==> src/rtl/column_frame_strobe_ctrl.sv <==
// Per-column frame-strobe generator: filters config-bus frame writes by column and
// emits a timed one-hot FrameStrobe pulse. Optional feature macro: STROBE_COUNT_EN.
module column_frame_strobe_ctrl #(
  parameter int unsigned MaxFramesPerCol = 20,
  parameter int unsigned ColSelectWidth  = 5,
  parameter int unsigned FrameIdxWidth   = 5,
  parameter int unsigned Col             = 0,
  parameter int unsigned SetupCycles     = 1,
  parameter int unsigned PulseCycles     = 2,
  parameter int unsigned HoldCycles      = 1
) (
  input  logic                       UserCLK,
  input  logic                       Reset,
  input  logic [ColSelectWidth-1:0]  ColAddr,
  input  logic [FrameIdxWidth-1:0]   FrameIdx,
  input  logic                       Req_valid,
  output logic                       Req_ready,
  output logic [MaxFramesPerCol-1:0] FrameStrobe,
  output logic                       Busy,
  output logic                       Done,
  output logic                       AddrErr
`ifdef STROBE_COUNT_EN
  ,
  output logic [15:0]                StrobeCount
`endif
);

  localparam int unsigned CntW = 4;
  localparam logic [CntW-1:0] SetupLoad = CntW'(SetupCycles - 1);
  localparam logic [CntW-1:0] PulseLoad = CntW'(PulseCycles - 1);
  localparam logic [CntW-1:0] HoldLoad  = CntW'(HoldCycles - 1);

  typedef enum logic [1:0] {IDLE, SETUP, STROBE, HOLD} state_t;

  state_t                   state;
  logic [CntW-1:0]          cnt;
  logic [FrameIdxWidth-1:0] idx;

  logic own_col;
  logic idx_bad;
  logic accept;

  assign own_col = (ColAddr == ColSelectWidth'(Col));
  assign idx_bad = (32'(FrameIdx) >= MaxFramesPerCol);
  assign accept  = Req_valid & Req_ready;

  function automatic logic [MaxFramesPerCol-1:0] decode(input logic [FrameIdxWidth-1:0] i);
    decode = MaxFramesPerCol'(1) << i;
  endfunction

  // Single counter is reloaded on every state entry and counts down to zero.
  always_ff @(posedge UserCLK) begin
    if (Reset) begin
      state       <= IDLE;
      cnt         <= '0;
      idx         <= '0;
      FrameStrobe <= '0;
      Busy        <= 1'b0;
      Done        <= 1'b0;
      AddrErr     <= 1'b0;
      Req_ready   <= 1'b0;
    end else begin
      Done    <= 1'b0;
      AddrErr <= 1'b0;
      case (state)
        IDLE: begin
          Req_ready <= 1'b1;
          // Foreign-column requests are consumed silently; the shared bus owner is elsewhere.
          if (accept && own_col) begin
            if (idx_bad) begin
              AddrErr <= 1'b1;
            end else begin
              idx       <= FrameIdx;
              Req_ready <= 1'b0;
              Busy      <= 1'b1;
              if (SetupCycles == 0) begin
                state       <= STROBE;
                cnt         <= PulseLoad;
                FrameStrobe <= decode(FrameIdx);
              end else begin
                state <= SETUP;
                cnt   <= SetupLoad;
              end
            end
          end
        end
        SETUP: begin
          if (cnt == '0) begin
            state       <= STROBE;
            cnt         <= PulseLoad;
            FrameStrobe <= decode(idx);
          end else begin
            cnt <= cnt - CntW'(1);
          end
        end
        STROBE: begin
          if (cnt == '0) begin
            state       <= HOLD;
            cnt         <= HoldLoad;
            FrameStrobe <= '0;
            Done        <= (HoldCycles == 1);
          end else begin
            cnt <= cnt - CntW'(1);
          end
        end
        HOLD: begin
          if (cnt == '0) begin
            state     <= IDLE;
            Busy      <= 1'b0;
            Req_ready <= 1'b1;
          end else begin
            cnt  <= cnt - CntW'(1);
            Done <= (cnt == CntW'(1));
          end
        end
        default: state <= IDLE;
      endcase
    end
  end

`ifdef STROBE_COUNT_EN
  // Counts completed strobes only; rejects and address errors never raise Done.
  always_ff @(posedge UserCLK) begin
    if (Reset) begin
      StrobeCount <= '0;
    end else if (Done && (StrobeCount != 16'hFFFF)) begin
      StrobeCount <= StrobeCount + 16'd1;
    end
  end
`endif

endmodule

==> config.mk <==
export PLATFORM = asap7
export DESIGN_NAME = column_frame_strobe_ctrl
export DESIGN_NICKNAME = d
export VERILOG_FILES = /design/src/rtl/column_frame_strobe_ctrl.sv
export SDC_FILE = /design/constraint.sdc
export NUM_CORES = 1
export LEC_CHECK = 0
export ABC_CLOCK_PERIOD_IN_PS = 605
export CORE_ASPECT_RATIO = 1.75
export CORE_UTILIZATION = 45
export CORNER = TC
export CTS_BUF_LIST = BUFx2_ASAP7_75t_R
export DETAILED_ROUTE_END_ITERATION = 10
export DONT_BUFFER_PORTS = 1
export PLACE_DENSITY = 0.7
export SLEW_MARGIN = 20
export SYNTH_ARGS = -nofsm -noshare
export SYNTH_HDL_FRONTEND = slang
export SYNTH_SLANG_ARGS = --single-unit
==> constraint.sdc <==
# times in ps, capacitances in fF
create_clock -name UserCLK -period 605 [get_ports UserCLK]
set_clock_uncertainty 5 [all_clocks]
set_input_delay 0 -clock UserCLK [delete_from_list [all_inputs] [get_ports UserCLK]]
set_output_delay 0 -clock UserCLK [all_outputs]
set_load 3 [all_outputs]
# Word-level counts from Yosys, hierarchy flattened
# Cells that the tools add are included.
dict set report word_totals {
  inputBits 13
  output_inout_bits 24
  reg_bits 35
  word_cells 64
}
dict set report classes {
  n_eq_ne 10
  muxes 26
  shifts 1
  order_cmp 1
  n_addsub 1
  n_reduce_logical 13
  n_bitwise 4
}
# op n
set op_table {}
lappend op_table {{20-bit 2-to-1 mux} 2}
lappend op_table {{20-bit case mux with 2 select lines} 1}
lappend op_table {{4-bit 2-to-1 mux} 5}
lappend op_table {{1-bit by 5-bit left shift with 20-bit output, first input constant} 1}
lappend op_table {{4-bit case mux with 4 select lines} 1}
lappend op_table {{2-bit inequality test, second input constant} 6}
lappend op_table {{2-bit 2-to-1 mux} 5}
lappend op_table {{3-bit AND reduction} 3}
lappend op_table {{1-bit 2-to-1 mux} 8}
lappend op_table {{2-bit case mux with 4 select lines} 1}
lappend op_table {{1-bit case mux with 2 select lines} 3}
lappend op_table {{5-bit greater-or-equal comparator, second input constant} 1}
lappend op_table {{5-bit zero test} 1}
lappend op_table {{5-bit AND reduction} 1}
lappend op_table {{2-bit == test, second input constant} 2}
lappend op_table {{4-bit by 1-bit == test with 1-bit output, second input constant} 1}
lappend op_table {{4-bit zero test} 1}
lappend op_table {{4-bit AND reduction} 1}
lappend op_table {{2-bit nonzero test} 2}
lappend op_table {{4-bit by 1-bit subtractor with 4-bit output, second input constant} 1}
lappend op_table {{1-bit inverter} 3}
lappend op_table {{3-bit OR reduction} 1}
lappend op_table {{2-bit by 1-bit == test with 1-bit output, second input constant} 1}
lappend op_table {{2-bit zero test} 1}
lappend op_table {{3 further kinds} 3}

# Depth between registers and ports, before layout
# Gate-level depths: netlist (run 1).
dict set report depth {
  word_depth 4
  depth_mapped 7
  ltp_nobuf 5
}

# Worst setup path after synthesis (run 1)
# Ideal clock, no wire load.
dict set report synth_path {
  path_type {register -> register}
  from {register cnt[1]}
  to {register cnt[2]}
  path_buffers 1
  setup_ps 21.6
  slack_ps 340.0
  required_time_ps 578.4
  arrival_ps 238.4
  path_stages_with_launch 7
  cell_sequence {DFFHQNx1 -> AND4x1 -> BUFx6f -> AND3x4 -> AOI21x1 -> OA211x2 -> AOI211x1}
}
dict set report synth_via {
  elab_chain_cells 3
}
# item line_no
set synth_rtl {}
lappend synth_rtl {{start: declaration} 36} ;# logic [CntW-1:0] cnt;
lappend synth_rtl {{start signal: assignment} 78} ;# cnt <= PulseLoad;
lappend synth_rtl {{start signal: assignment} 82} ;# cnt <= SetupLoad;
lappend synth_rtl {{start signal: assignment} 90} ;# cnt <= PulseLoad;
lappend synth_rtl {{4-bit by 1-bit subtractor with 4-bit output or 4-bit zero test (tied branches)} n/a}
lappend synth_rtl {{4-bit 2-to-1 mux, or another cell as far along} 107} ;# if (cnt == '0) begin
lappend synth_rtl {{4-bit case mux with 4 select lines or 3-bit AND reduction (tied branches)} n/a}
# Several ways; a longest one is shown, not always the timed one. The select of a mux whose other input is x is not followed.
# A chain may end at the register's enable or synchronous reset.

# Worst setup path after layout (run 1)
dict set report layout_path {
  from {register cnt[0]}
  to {register cnt[2]}
}
# The elaborated chain is that of the path after synthesis.

==> key figures, run 1 <==
Finish
  • Share of cells above drive strength 1: 32.00%
  • Final std cells w/o fill: roughly 270
  • P&R area growth vs syn: 15.47%
  • Nets: roughly 210
  • FILL cells: about 280
  • Register Area: approximately 10 um^2
  • Area of the multi-input gates: approximately 11 um^2
  • Ant. Diodes: 0

Route
  • # DRC: 0
  • M3 WL: around 250 um
  • ANT nets after route: 0
  • M2 wire length: about 130 um
  • Total wire length: roughly 440 um
  • DRT Pass-1 Iters: 3
  • Vias per Instance: a little over 6
  • Routed len/inst: 1.638 um
  • Total number of vias: 1,617
  • DR WL M4: between 20 and 30 um
  • Initial DRC count: 34

Hold path
  • Hold Crit Start: ColAddr[1]
  • Min-Delay Path Class: input pin to register

Setup path
  • Worst path slowest cell: DFFHQNx1
  • Crit path max fanout: 8
  • Delay-heaviest family, CP: simple AND/OR/NAND/NOR gates
  • Worst R2R Start: cnt[0]
  • Crit path DAT: about 330 ps
  • Critical Path RT: around 640 ps
  • Worst setup SP type: register
  • R2R setup slack: 311 ps
  • Crit path launch: cnt[0]
  • Kind of critical path: register to register
  • Buf+Inv Stages, Crit Path: 0
  • Setup crit end kind: register
  • Worst stage delay on the critical path: just over 80 ps
  • CP cell instances: AND4x1 -> AND3x4 -> AOI21x1 -> OA211x2 -> AOI211x1

Pwr
  • Clk pwr share: around 30%
  • Power Density: about 4000 nW/um^2
  • Net Sw Frac: 24.40%
  • Worst vdd ir: between 2 and 2.5 mV
  • Static leakage: 0.02337 uW
  • Final Power: about 110 uW
  • Logic pwr share: 6.2%
  • Share of power burned in registers: 63.3%
  • Net switching power figure: 26.45 uW
  • Int Pwr: between 80 and 90 uW

Placement
  • Final GP Congestion: about 0.52
  • Number of buffers added on ports: 0
  • Dpl hpwl: 339.8 um
  • Cell total after placement: 235

CTS
  • CTS resizes: 0
  • CTS tree: done
  • Clock slew at reported path FFs: about 34 ps
  • Hold_buf cts: 25
  • Htree depth: 2
  • Clock buffer depth: 2
  • CTS root buffer: BUFx2
  • Clk sinks: 35
  • Worst skew pair latency: about 52 ps
  • Post-CTS Setup Bufs: 0
  • Total CTS buffers: 5

STA
  • Min Clock Period, post-route: slightly below 300 ps
  • Worst slew pin tran: around 150 ps
  • Hold Fails Final Rpt: 0
  • Final setup fails: 0
  • Final hold slack: roughly 2.2 ps
  • Max frequency: 3.396 GHz
  • Pins Over Slew Limit: 0
  • Final period util: about half
  • Slew HR: between 50 and 60%
  • Final setup TNS: 0 ps
  • RSZ-0062 raised after global routing: no

Die
  • Core area: about 50 um^2
  • Die Ht: 11.52 um
  • Row Count: 34
  • Area of the die: around 86 um^2
  • Initial core utilization: between 40% and 50%
  • Die X: 7.437 um
  • # IOs: 37

Synth
  • Synth Area per Inst: around 0.13 um^2
  • Synth Register Bits: 35
  • Netlist cell types: 25
  • Sequential share of the synthesized area: 43.83%
  • Yosys top cell by area: DFFHQNx1
  • Synthesized net count: approximately 190
  • Area contributors post-synth: DFFHQNx1, OAI22x1, INVx1
  • Ys async rst share: 0%
  • Ys flop type: DFFHQNx1
  • Ys Warns: 1
  • Syn Std Cell Area: ~23 um^2
  • Top cell type's share of synthesized area: around 44%
  • Synthesized instance count: between 150 and 200

Global routing
  • First-pass GRT wire length: just over 700 um
  • GRT Resource Usage Total: under 10%
  • GRT overflow: 0
  • Largest net degree at the start of global routing: 17
  • Number of global-route vias before repair: between 1,500 and 2,000

Run status
  • Outcome: complete, no violations

Job
  • Max Cap Violations: 0
## cells in the mapped netlist, drive strengths merged, types with 2 or more instances
cell type,number
OR4,13
OA211,10
AND3,2
BUF,7
AOI211,3
NAND2,9
AOI21,3
OR3,4
AND2,12
AO21,2
NOR2,3
OAI22,20
DFFHQN,35
OA21,4
AND4,3
INV,39
## area by class of cell
class / instances / area share, %
inverter: 39 / 6.345
clock inverter: 2 / 0.4338
tap: 68 / 7.375
sequential: 35 / 37.96
multi-input combinational: 93 / 39.48
timing repair buffer: 25 / 6.779
clock buffer: 6 / 1.627
## final timing paths
check	depth (start not counted)	to
min reg2reg	1	FrameStrobe[9]
max reg2reg	5	cnt[2]
max	5	cnt[2]
min	3	cnt[3]
## per-stage QoR
stage	setup WS [ps]	cell area [um^2]	util, %
floorplan	340.0	23.28	-
global placement	318.8	24.51	49.44
detailed placement	312.8	24.51	49.44
CTS	312.2	26.89	54.24
global route	304.2	26.89	54.24
finish	310.5	26.89	54.24
## per-layer routing
metal,track usage [%],share of wire [%]
M2,10.18,31
M3,15.11,57
M4,1.881,5.9
M5,3.042,6.2
M6,0,0
M7,0,0
## power by group through the flow
| stage | clock network, uW | registers (uW) | logic (uW) |
|---|---|---|---|
| 2_1_floorplan | 0 | 71.6 | 4.49 |
| 3_3_place_gp | 0 | 71.7 | 3.89 |
| 3_5_place_dp | 0 | 71.7 | 3.99 |
| 4_1_cts | 33.4 | 68.6 | 6.72 |
| 5_1_grt | 35.4 | 68.6 | 7.03 |
| 6_report | 33.0 | 68.6 | 6.74 |
## cells in the final DEF, fill, tap and decap left out, drive strengths merged, types with 2 or more instances in the layout
master / count
NOR2: 3
OR3: 4
OAI22: 20
BUF: 31
AND2: 12
INV: 41
OR4: 13
AOI21: 3
DFFHQN: 35
OA211: 10
OA21: 4
AO21: 2
AOI211: 3
NAND2: 9
AND3: 2
AND4: 3
## cells by family (layout without fill, tap and decap cells)
kind of cell    Yosys count  after routing  synth area share, %
compound gates           43             43                24.30
xor+xnor                  1              1               0.6888
buf+inv                  46             72                10.58
flops                    35             35                43.83
simple gates             49             49                20.60
## tightest hold or removal path, stage by stage
cell	delay (ps)
OR5x1	18
AOI21x1	21
AOI211x1	18
## registers in the layout, summed over array words and instances (netlist names)
register / cells
FrameStrobe: 20
idx: 5
cnt: 4
state: 2
AddrErr: 1
Busy: 1
Done: 1
Req_ready: 1
No activity file was read; power rests on OpenSTA's default activity.
==> inputs of run 2 (changes only) <==
Settings changed: ABC_AREA from default to 1, ABC_CLOCK_PERIOD_IN_PS 605 to 240, PLACE_DENSITY 0.7 to 0.72.
Clock period 605 ps to 240 ps, I/O delays scaled along.
==> key figures, run 2 <==
Run status
  • Outcome: complete, no violations

Die
  • Initial core utilization: 46.87% (-0.099 points)
  • # IOs: 37 (unchanged)
  • Row Count: 37 (+8.8%)
  • Die X: 7.888 um (+6.1%)
  • Area of the die: 97.05 um^2 (+13%)
  • Core area: 58.26 um^2 (+18%)
  • Die Ht: 12.30 um (+6.9%)

STA
  • Hold Fails Final Rpt: 0 (unchanged)
  • Worst slew pin tran: 90.13 ps (-57.75 ps)
  • RSZ-0062 raised after global routing: yes
  • Pins Over Slew Limit: 0 (unchanged)
  • Final setup fails: 0 (unchanged)
  • Min Clock Period, post-route: 236.0 ps (-58.49 ps)
  • Final period util: 98.33% (+50 points)
  • Final hold slack: 0.3582 ps (-1.873 ps)
  • Max frequency: 4.238 GHz (+25%)
  • Slew HR: 71.83% (+18 points)

CTS
  • Total CTS buffers: 5 (unchanged)
  • CTS tree: done
  • Clk sinks: 35 (unchanged)
  • Worst skew pair latency: 51 ps (about the same)
  • Clock buffer depth: 2 (unchanged)
  • CTS root buffer: BUFx2
  • Htree depth: 2 (unchanged)
  • Clock slew at reported path FFs: 32 ps (-3 ps)

Synth
  • Synthesized instance count: 227 (+30%)
  • Syn Std Cell Area: 27.31 um^2 (+17%)
  • Netlist cell types: 25 (unchanged)
  • Top cell type's share of synthesized area: 37.37% (-6.5 points)
  • Synth Area per Inst: 0.1203 um^2 (-10%)
  • Ys Warns: 1 (unchanged)
  • Synth Register Bits: 35 (unchanged)
  • Ys flop type: DFFHQNx1
  • Ys async rst share: 0% (unchanged)
  • Yosys top cell by area: DFFHQNx1
  • Most common cell in the netlist: INVx1
  • Synth cell count leaders: INVx1, DFFHQNx1, NOR2x1
  • Area contributors post-synth: DFFHQNx1, NOR2x1, AND3x1
  • Sequential share of the synthesized area: 37.37% (-6.5 points)
  • Synthesized net count: 240 (+28%)

Route
  • Routed len/inst: 1.438 um (-12%)
  • Vias per Instance: 5.376 (-11%)
  • DRT Pass-1 Iters: 3 (unchanged)
  • DR WL M4: 33 um (+27%)
  • M2 wire length: 157 um (+17%)
  • ANT nets after route: 0 (unchanged)
  • Total number of vias: 1,903 (+18%)
  • M3 WL: 294 um (+18%)
  • Max Used Layer: M5
  • # DRC: 0 (unchanged)
  • Initial DRC count: 14 (-59%)
  • Total wire length: 509 um (+16%)

Finish
  • Most flops, register: FrameStrobe
  • Share of cells above drive strength 1: 40.00% (+8.0 points)
  • Max reg flops: 20 (unchanged)
  • Commonest cells after routing, fill and taps aside: INVx1, BUFx2, DFFHQNx1, NOR2x1, AND3x1
  • P&R area growth vs syn: 23.49%
  • Final core utilization: 57.88% (+3.6 points)
  • Biggest regs: FrameStrobe (20), idx (5), cnt (4)
  • Ant. Diodes: 0 (unchanged)
  • Nets: 292 (+38%)

Setup path
  • Setup crit end kind: register
  • Worst setup SP type: register
  • Crit path max fanout: 7 (-1)
  • Kind of critical path: register to register
  • Crit path DAT: 270 ps (-59 ps)
  • Critical Path RT: 274 ps (-366 ps)

Global routing
  • GRT Resource Usage Total: 6.852% (+0.54 points)
  • Number of global-route vias before repair: 1,971 (+22%)
  • Largest net degree at the start of global routing: 31 (+14)
  • GRT overflow: 0 (unchanged)
  • First-pass GRT wire length: 830 um (+17%)

Pwr
  • Power Density: 17,060 nW/um^2 (+320%)
  • Worst vdd ir: 10.47 mV (+380%)
  • Share of power burned in registers: 35.5% (-28 points)
  • Static leakage: 0.03320 uW (+42%)
  • Net Sw Frac: 40.04% (+16 points)
  • Clk pwr share: 14.8% (-16 points)
  • Logic pwr share: 49.6% (+43 points)
  • Int Pwr: 345.0 uW (+320%)
  • Net switching power figure: 230.4 uW (+770%)

Job
  • Max Cap Violations: 0 (unchanged)

Placement
  • Number of buffers added on ports: 0 (unchanged)
  • Dpl hpwl: 385.3 um (+13%)
  • Final GP Congestion: 0.5118 (-1.7%)

Hold path
  • Min-Delay Path Class: input pin to register
## run 2: area by class of cell
cell class	count	area, um^2
Clock buffer	7	0.5103
Timing Repair Buffer	53	4.505
Inverter	43	1.997
Sequential cell	35	10.21
Multi-Input combinational cell	141	14.29
Tap cell	74	2.158
Clock inverter	1	0.05832
Fill cell	338	24.54
## run 2: worst max-delay path, cell delays in order (launching register included)
cell	delay, ps
DFFHQNx1	63
BUFx6f	23
NOR2x2	12
INVx3	11
NAND2x2	13
NOR2x2	23
BUFx6f	24
AND3x1	25
OA21x2	22
## run 2: through the flow
| step | cell area, um^2 | setup TNS (ps) | instances | setup WS [ps] | power (uW) |
|---|---|---|---|---|---|
| floorplan | 27.31 | 0 | 227 | 3.332 | 420.7 |
| global placement | 30.11 | -172.0 | 310 | -11.64 | 449.3 |
| detailed placement | 30.11 | -255.6 | 310 | -14.18 | 450.9 |
| CTS | 33.33 | 0 | 352 | 0.6125 | 552.4 |
| global route | 33.72 | -0.9512 | 354 | -0.4934 | 594.8 |
| finish | 33.72 | 0 | 354 | 4.016 | 575.5 |
## run 2: worst paths after layout
check / startpoint / end / slack (ps) / depth (start not counted)
worst min register to register: FrameStrobe[17] / FrameStrobe[17] / 69 / 2
worst max register to register: state[1] / FrameStrobe[11] / 4 / 8
worst max-delay path: state[1] / FrameStrobe[11] / 4 / 8
worst min-delay path: ColAddr[3] / cnt[2] / 0.4 / 6
## run 2: kinds of logic (layout without fill, tap and decap cells)
| group | count (synthesis) | count (layout) | share of synthesized area [%] |
|---|---|---|---|
| AO/OA/AOI/OAI | 43 | 43 | 16.87 |
| AND/OR/NAND/NOR | 95 | 96 | 33.64 |
| flip-flops | 35 | 35 | 37.37 |
| buffers and inverters | 52 | 104 | 10.95 |
| XOR/XNOR | 2 | 2 | 1.175 |
## run 2: repair_timing
item	4_1_cts	5_1_grt
gates resized for setup	1	7
endpoints found under the setup margin	21	16
pin swaps	1	1
setup buffers	2	2
hold endpoints to repair	35	0
gates cloned	1	0
hold buffers	31	0
## run 2: power by group through the flow
stage	Combinational [uW]	Sequential (uW)	Clock, uW
final	286	204	85.4
after detailed placement	235	216	0
after global routing	297	205	92.6
after global placement	234	216	0
after CTS	262	204	86.3
after floorplan	202	218	0
## run 2: layer usage
metal	track usage (%)	up-vias
M1	-	817
M2	10.82	990
M3	16.60	71
M4	2.532	25
M5	2.811	0
M6	0	0
M7	0	-
==> inputs of run 3 (changes only) <==
--- a/constraint.sdc
+++ b/constraint.sdc
@@ -4,3 +4,3 @@
 set_input_delay 0 -clock UserCLK [delete_from_list [all_inputs] [get_ports UserCLK]]
 set_output_delay 0 -clock UserCLK [all_outputs]
-set_load 3 [all_outputs]
+set_load 1 [all_outputs]
==> key figures, run 3 (synthesized netlist as in run 2, its figures left out) <==
STA
  • Pins Over Slew Limit: 0 (unchanged)
  • Worst slew pin tran: 93.20 ps (+3.069 ps)
  • Max frequency: 4.248 GHz (+0.26%)
  • Final setup fails: 0 (unchanged)
  • Slew HR: 70.88% (-0.96 points)
  • Final period util: 98.08% (-0.25 points)
  • Min Clock Period, post-route: 235.4 ps (-0.6019 ps)
  • RSZ-0062 raised after global routing: yes
  • Hold Fails Final Rpt: 0 (unchanged)
  • Final hold slack: 1.731 ps (+1.373 ps)

Setup path
  • Critical Path RT: 274 ps (about the same)
  • Crit path DAT: 270 ps (about the same)
  • FF-to-FF path depth: 6 (-2)
  • R2R setup slack: 5 ps (about the same)
  • Worst stage delay on the critical path: 63 ps (about the same)
  • Delay-heaviest family, CP: simple AND/OR/NAND/NOR gates
  • Most used cell, CP: AND3x1
  • Worst path slowest cell: DFFHQNx1
  • Buf+Inv Stages, Crit Path: 2 (-1)
  • Worst R2R Start: state[1]
  • Setup crit end kind: register
  • Crit path max fanout: 8 (+1)
  • RR Endpoint: FrameStrobe[6]
  • Kind of critical path: register to register
  • CP cell instances: BUFx3 -> INVx1 -> NAND2x1 -> AND3x1 -> AND3x1 -> OA21x2
  • Worst setup SP type: register

Finish
  • Ant. Diodes: 0 (unchanged)
  • Final core utilization: 58.21% (+0.33 points)
  • FILL cells: 359 (+6.2%)
  • P&R area growth vs syn: 24.19%
  • Share of cells above drive strength 1: 39.79% (-0.21 points)
  • Nets: 296 (+1.4%)
  • Commonest cells after routing, fill and taps aside: INVx1, BUFx2, NOR2x1
  • Most flops, register: FrameStrobe
  • Max reg flops: 20 (unchanged)
  • Biggest regs: FrameStrobe (20), idx (5), cnt (4)
  • Design Area, Final: 33.91 um^2 (+0.56%)

Pwr
  • Logic pwr share: 49.2% (-0.4 points)
  • Power Density: 16,760 nW/um^2 (-1.8%)
  • Final Power: 568.3 uW (-1.3%)
  • Worst vdd ir: 8.874 mV (-15%)
  • Clk pwr share: 14.8% (about the same)
  • Int Pwr: 336.4 uW (-2.5%)
  • Share of power burned in registers: 36.0% (+0.5 points)
  • Net switching power figure: 231.8 uW (+0.59%)
  • Net Sw Frac: 40.79% (+0.75 points)
  • Static leakage: 0.03329 uW (+0.27%)

Die
  • Row Count: 37 (unchanged)
  • Die X: 7.888 um (unchanged)
  • Core area: 58.26 um^2 (unchanged)
  • Die Ht: 12.30 um (unchanged)
  • # IOs: 37 (unchanged)
  • Area of the die: 97.05 um^2 (unchanged)
  • Initial core utilization: 46.87% (unchanged)

Global routing
  • Largest net degree at the start of global routing: 31 (unchanged)
  • GRT Resource Usage Total: 6.690% (-0.16 points)
  • Number of global-route vias before repair: 1,962 (-0.46%)
  • GRT overflow: 0 (unchanged)
  • First-pass GRT wire length: 815 um (-1.8%)

Hold path
  • Hold Crit Start: ColAddr[2]
  • Worst hold stages: 6 (unchanged)
  • Min-Delay Path Class: input pin to register
  • Worst Hold End: cnt[2]

Route
  • ANT nets after route: 0 (unchanged)
  • # DRC: 0 (unchanged)
  • DRT Pass-1 Iters: 2 (-1)
  • Vias per Instance: 5.332 (-0.81%)
  • Routed len/inst: 1.394 um (-3.1%)
  • Total number of vias: 1,909 (+0.32%)
  • Initial DRC count: 13 (-1)
  • Total wire length: 499 um (-2.0%)

CTS
  • Worst skew pair latency: 53 ps (about the same)
  • Clock slew at reported path FFs: 32 ps (about the same)
  • CTS root buffer: BUFx2
  • Clock buffer depth: 2 (unchanged)
  • CTS tree: done
  • Htree depth: 2 (unchanged)
  • Clk sinks: 35 (unchanged)
  • Total CTS buffers: 5 (unchanged)

Placement
  • Number of buffers added on ports: 0 (unchanged)
  • Dpl hpwl: 376.4 um (-2.3%)
  • Final GP Congestion: 0.5035 (-1.6%)
  • Placed instance area: 30.11 um^2 (unchanged)

Job
  • Max Cap Violations: 0 (unchanged)

Run status
  • Outcome: complete, no violations
==> run 3: changes by cell type in the layout (fill, tap and decap cells not counted) <==
cell | before | now
AND3x2 | 2 | 0
AND3x1 | 30 | 32
INVx3 | 3 | 4
BUFx3 | 16 | 19
BUFx4f | 1 | 0
INVx2 | 3 | 4
NOR2x1 | 35 | 36
BUFx6f | 5 | 4
==> run 3: per-stage QoR <==
step	TNS [ps]	std cells	setup slack [ps]
floorplan	0	227	3.332
global placement	-178.5	310	-11.10
detailed placement	-257.6	310	-15.58
CTS	0	355	2.320
global route	-6.584	358	-1.179
finish	0	358	4.618
==> run 3: per-layer routing <==
layer	up-vias	GRT usage, %	routed length (um)
M1	826	-	-
M2	996	10.57	158
M3	63	16.48	291
M4	24	2.266	28
M5	0	2.595	21
M6	0	0	0
M7	-	0	0
==> run 3: worst max-delay path by stage <==
stage,end,depth (start not counted),from
floorplan,FrameStrobe[15],6,state[0]
global placement,FrameStrobe[11],6,state[1]
detailed placement,FrameStrobe[4],7,state[0]
CTS,FrameStrobe[4],8,state[0]
global route,FrameStrobe[14],8,state[0]
finish,FrameStrobe[6],6,state[1]
==> run 3: repair_timing <==
action                                 CTS  global route
gates resized for setup                  1             4
setup endpoints to repair               20            25
hold buffers                            33             0
pin swaps                                1             2
setup buffers                            3             2
endpoints found under the hold margin   35             0
gates cloned                             1             1
==> run 3: layout make-up <==
| type | count | area (um^2) | share of cell area, % |
|---|---|---|---|
| clock buffer | 5 | 0.3645 | 1.075 |
| clock inverter | 3 | 0.1895 | 0.5589 |
| inverter | 43 | 1.997 | 5.890 |
| multi-input combinational | 142 | 14.35 | 42.30 |
| sequential | 35 | 10.21 | 30.09 |
| tap | 74 | 2.158 | 6.363 |
| timing repair buffer | 56 | 4.651 | 13.71 |
==> run 3: worst reg2reg max path, stage by stage, from the launching register on <==
cell and delay [ps]:
DFFHQNx1 63, BUFx3 24, INVx1 9, NAND2x1 17, AND3x1 49, AND3x1 34, OA21x2 22
==> run 3: power by group through the flow <==
| stage | Clock [uW] | Combinational (uW) | Sequential [uW] |
|---|---|---|---|
| floorplan | 0 | 198 | 218 |
| CTS | 85.6 | 260 | 204 |
| detailed placement | 0 | 230 | 216 |
| global route | 90.1 | 290 | 205 |
| global placement | 0 | 229 | 216 |
| finish | 84.3 | 279 | 204 |
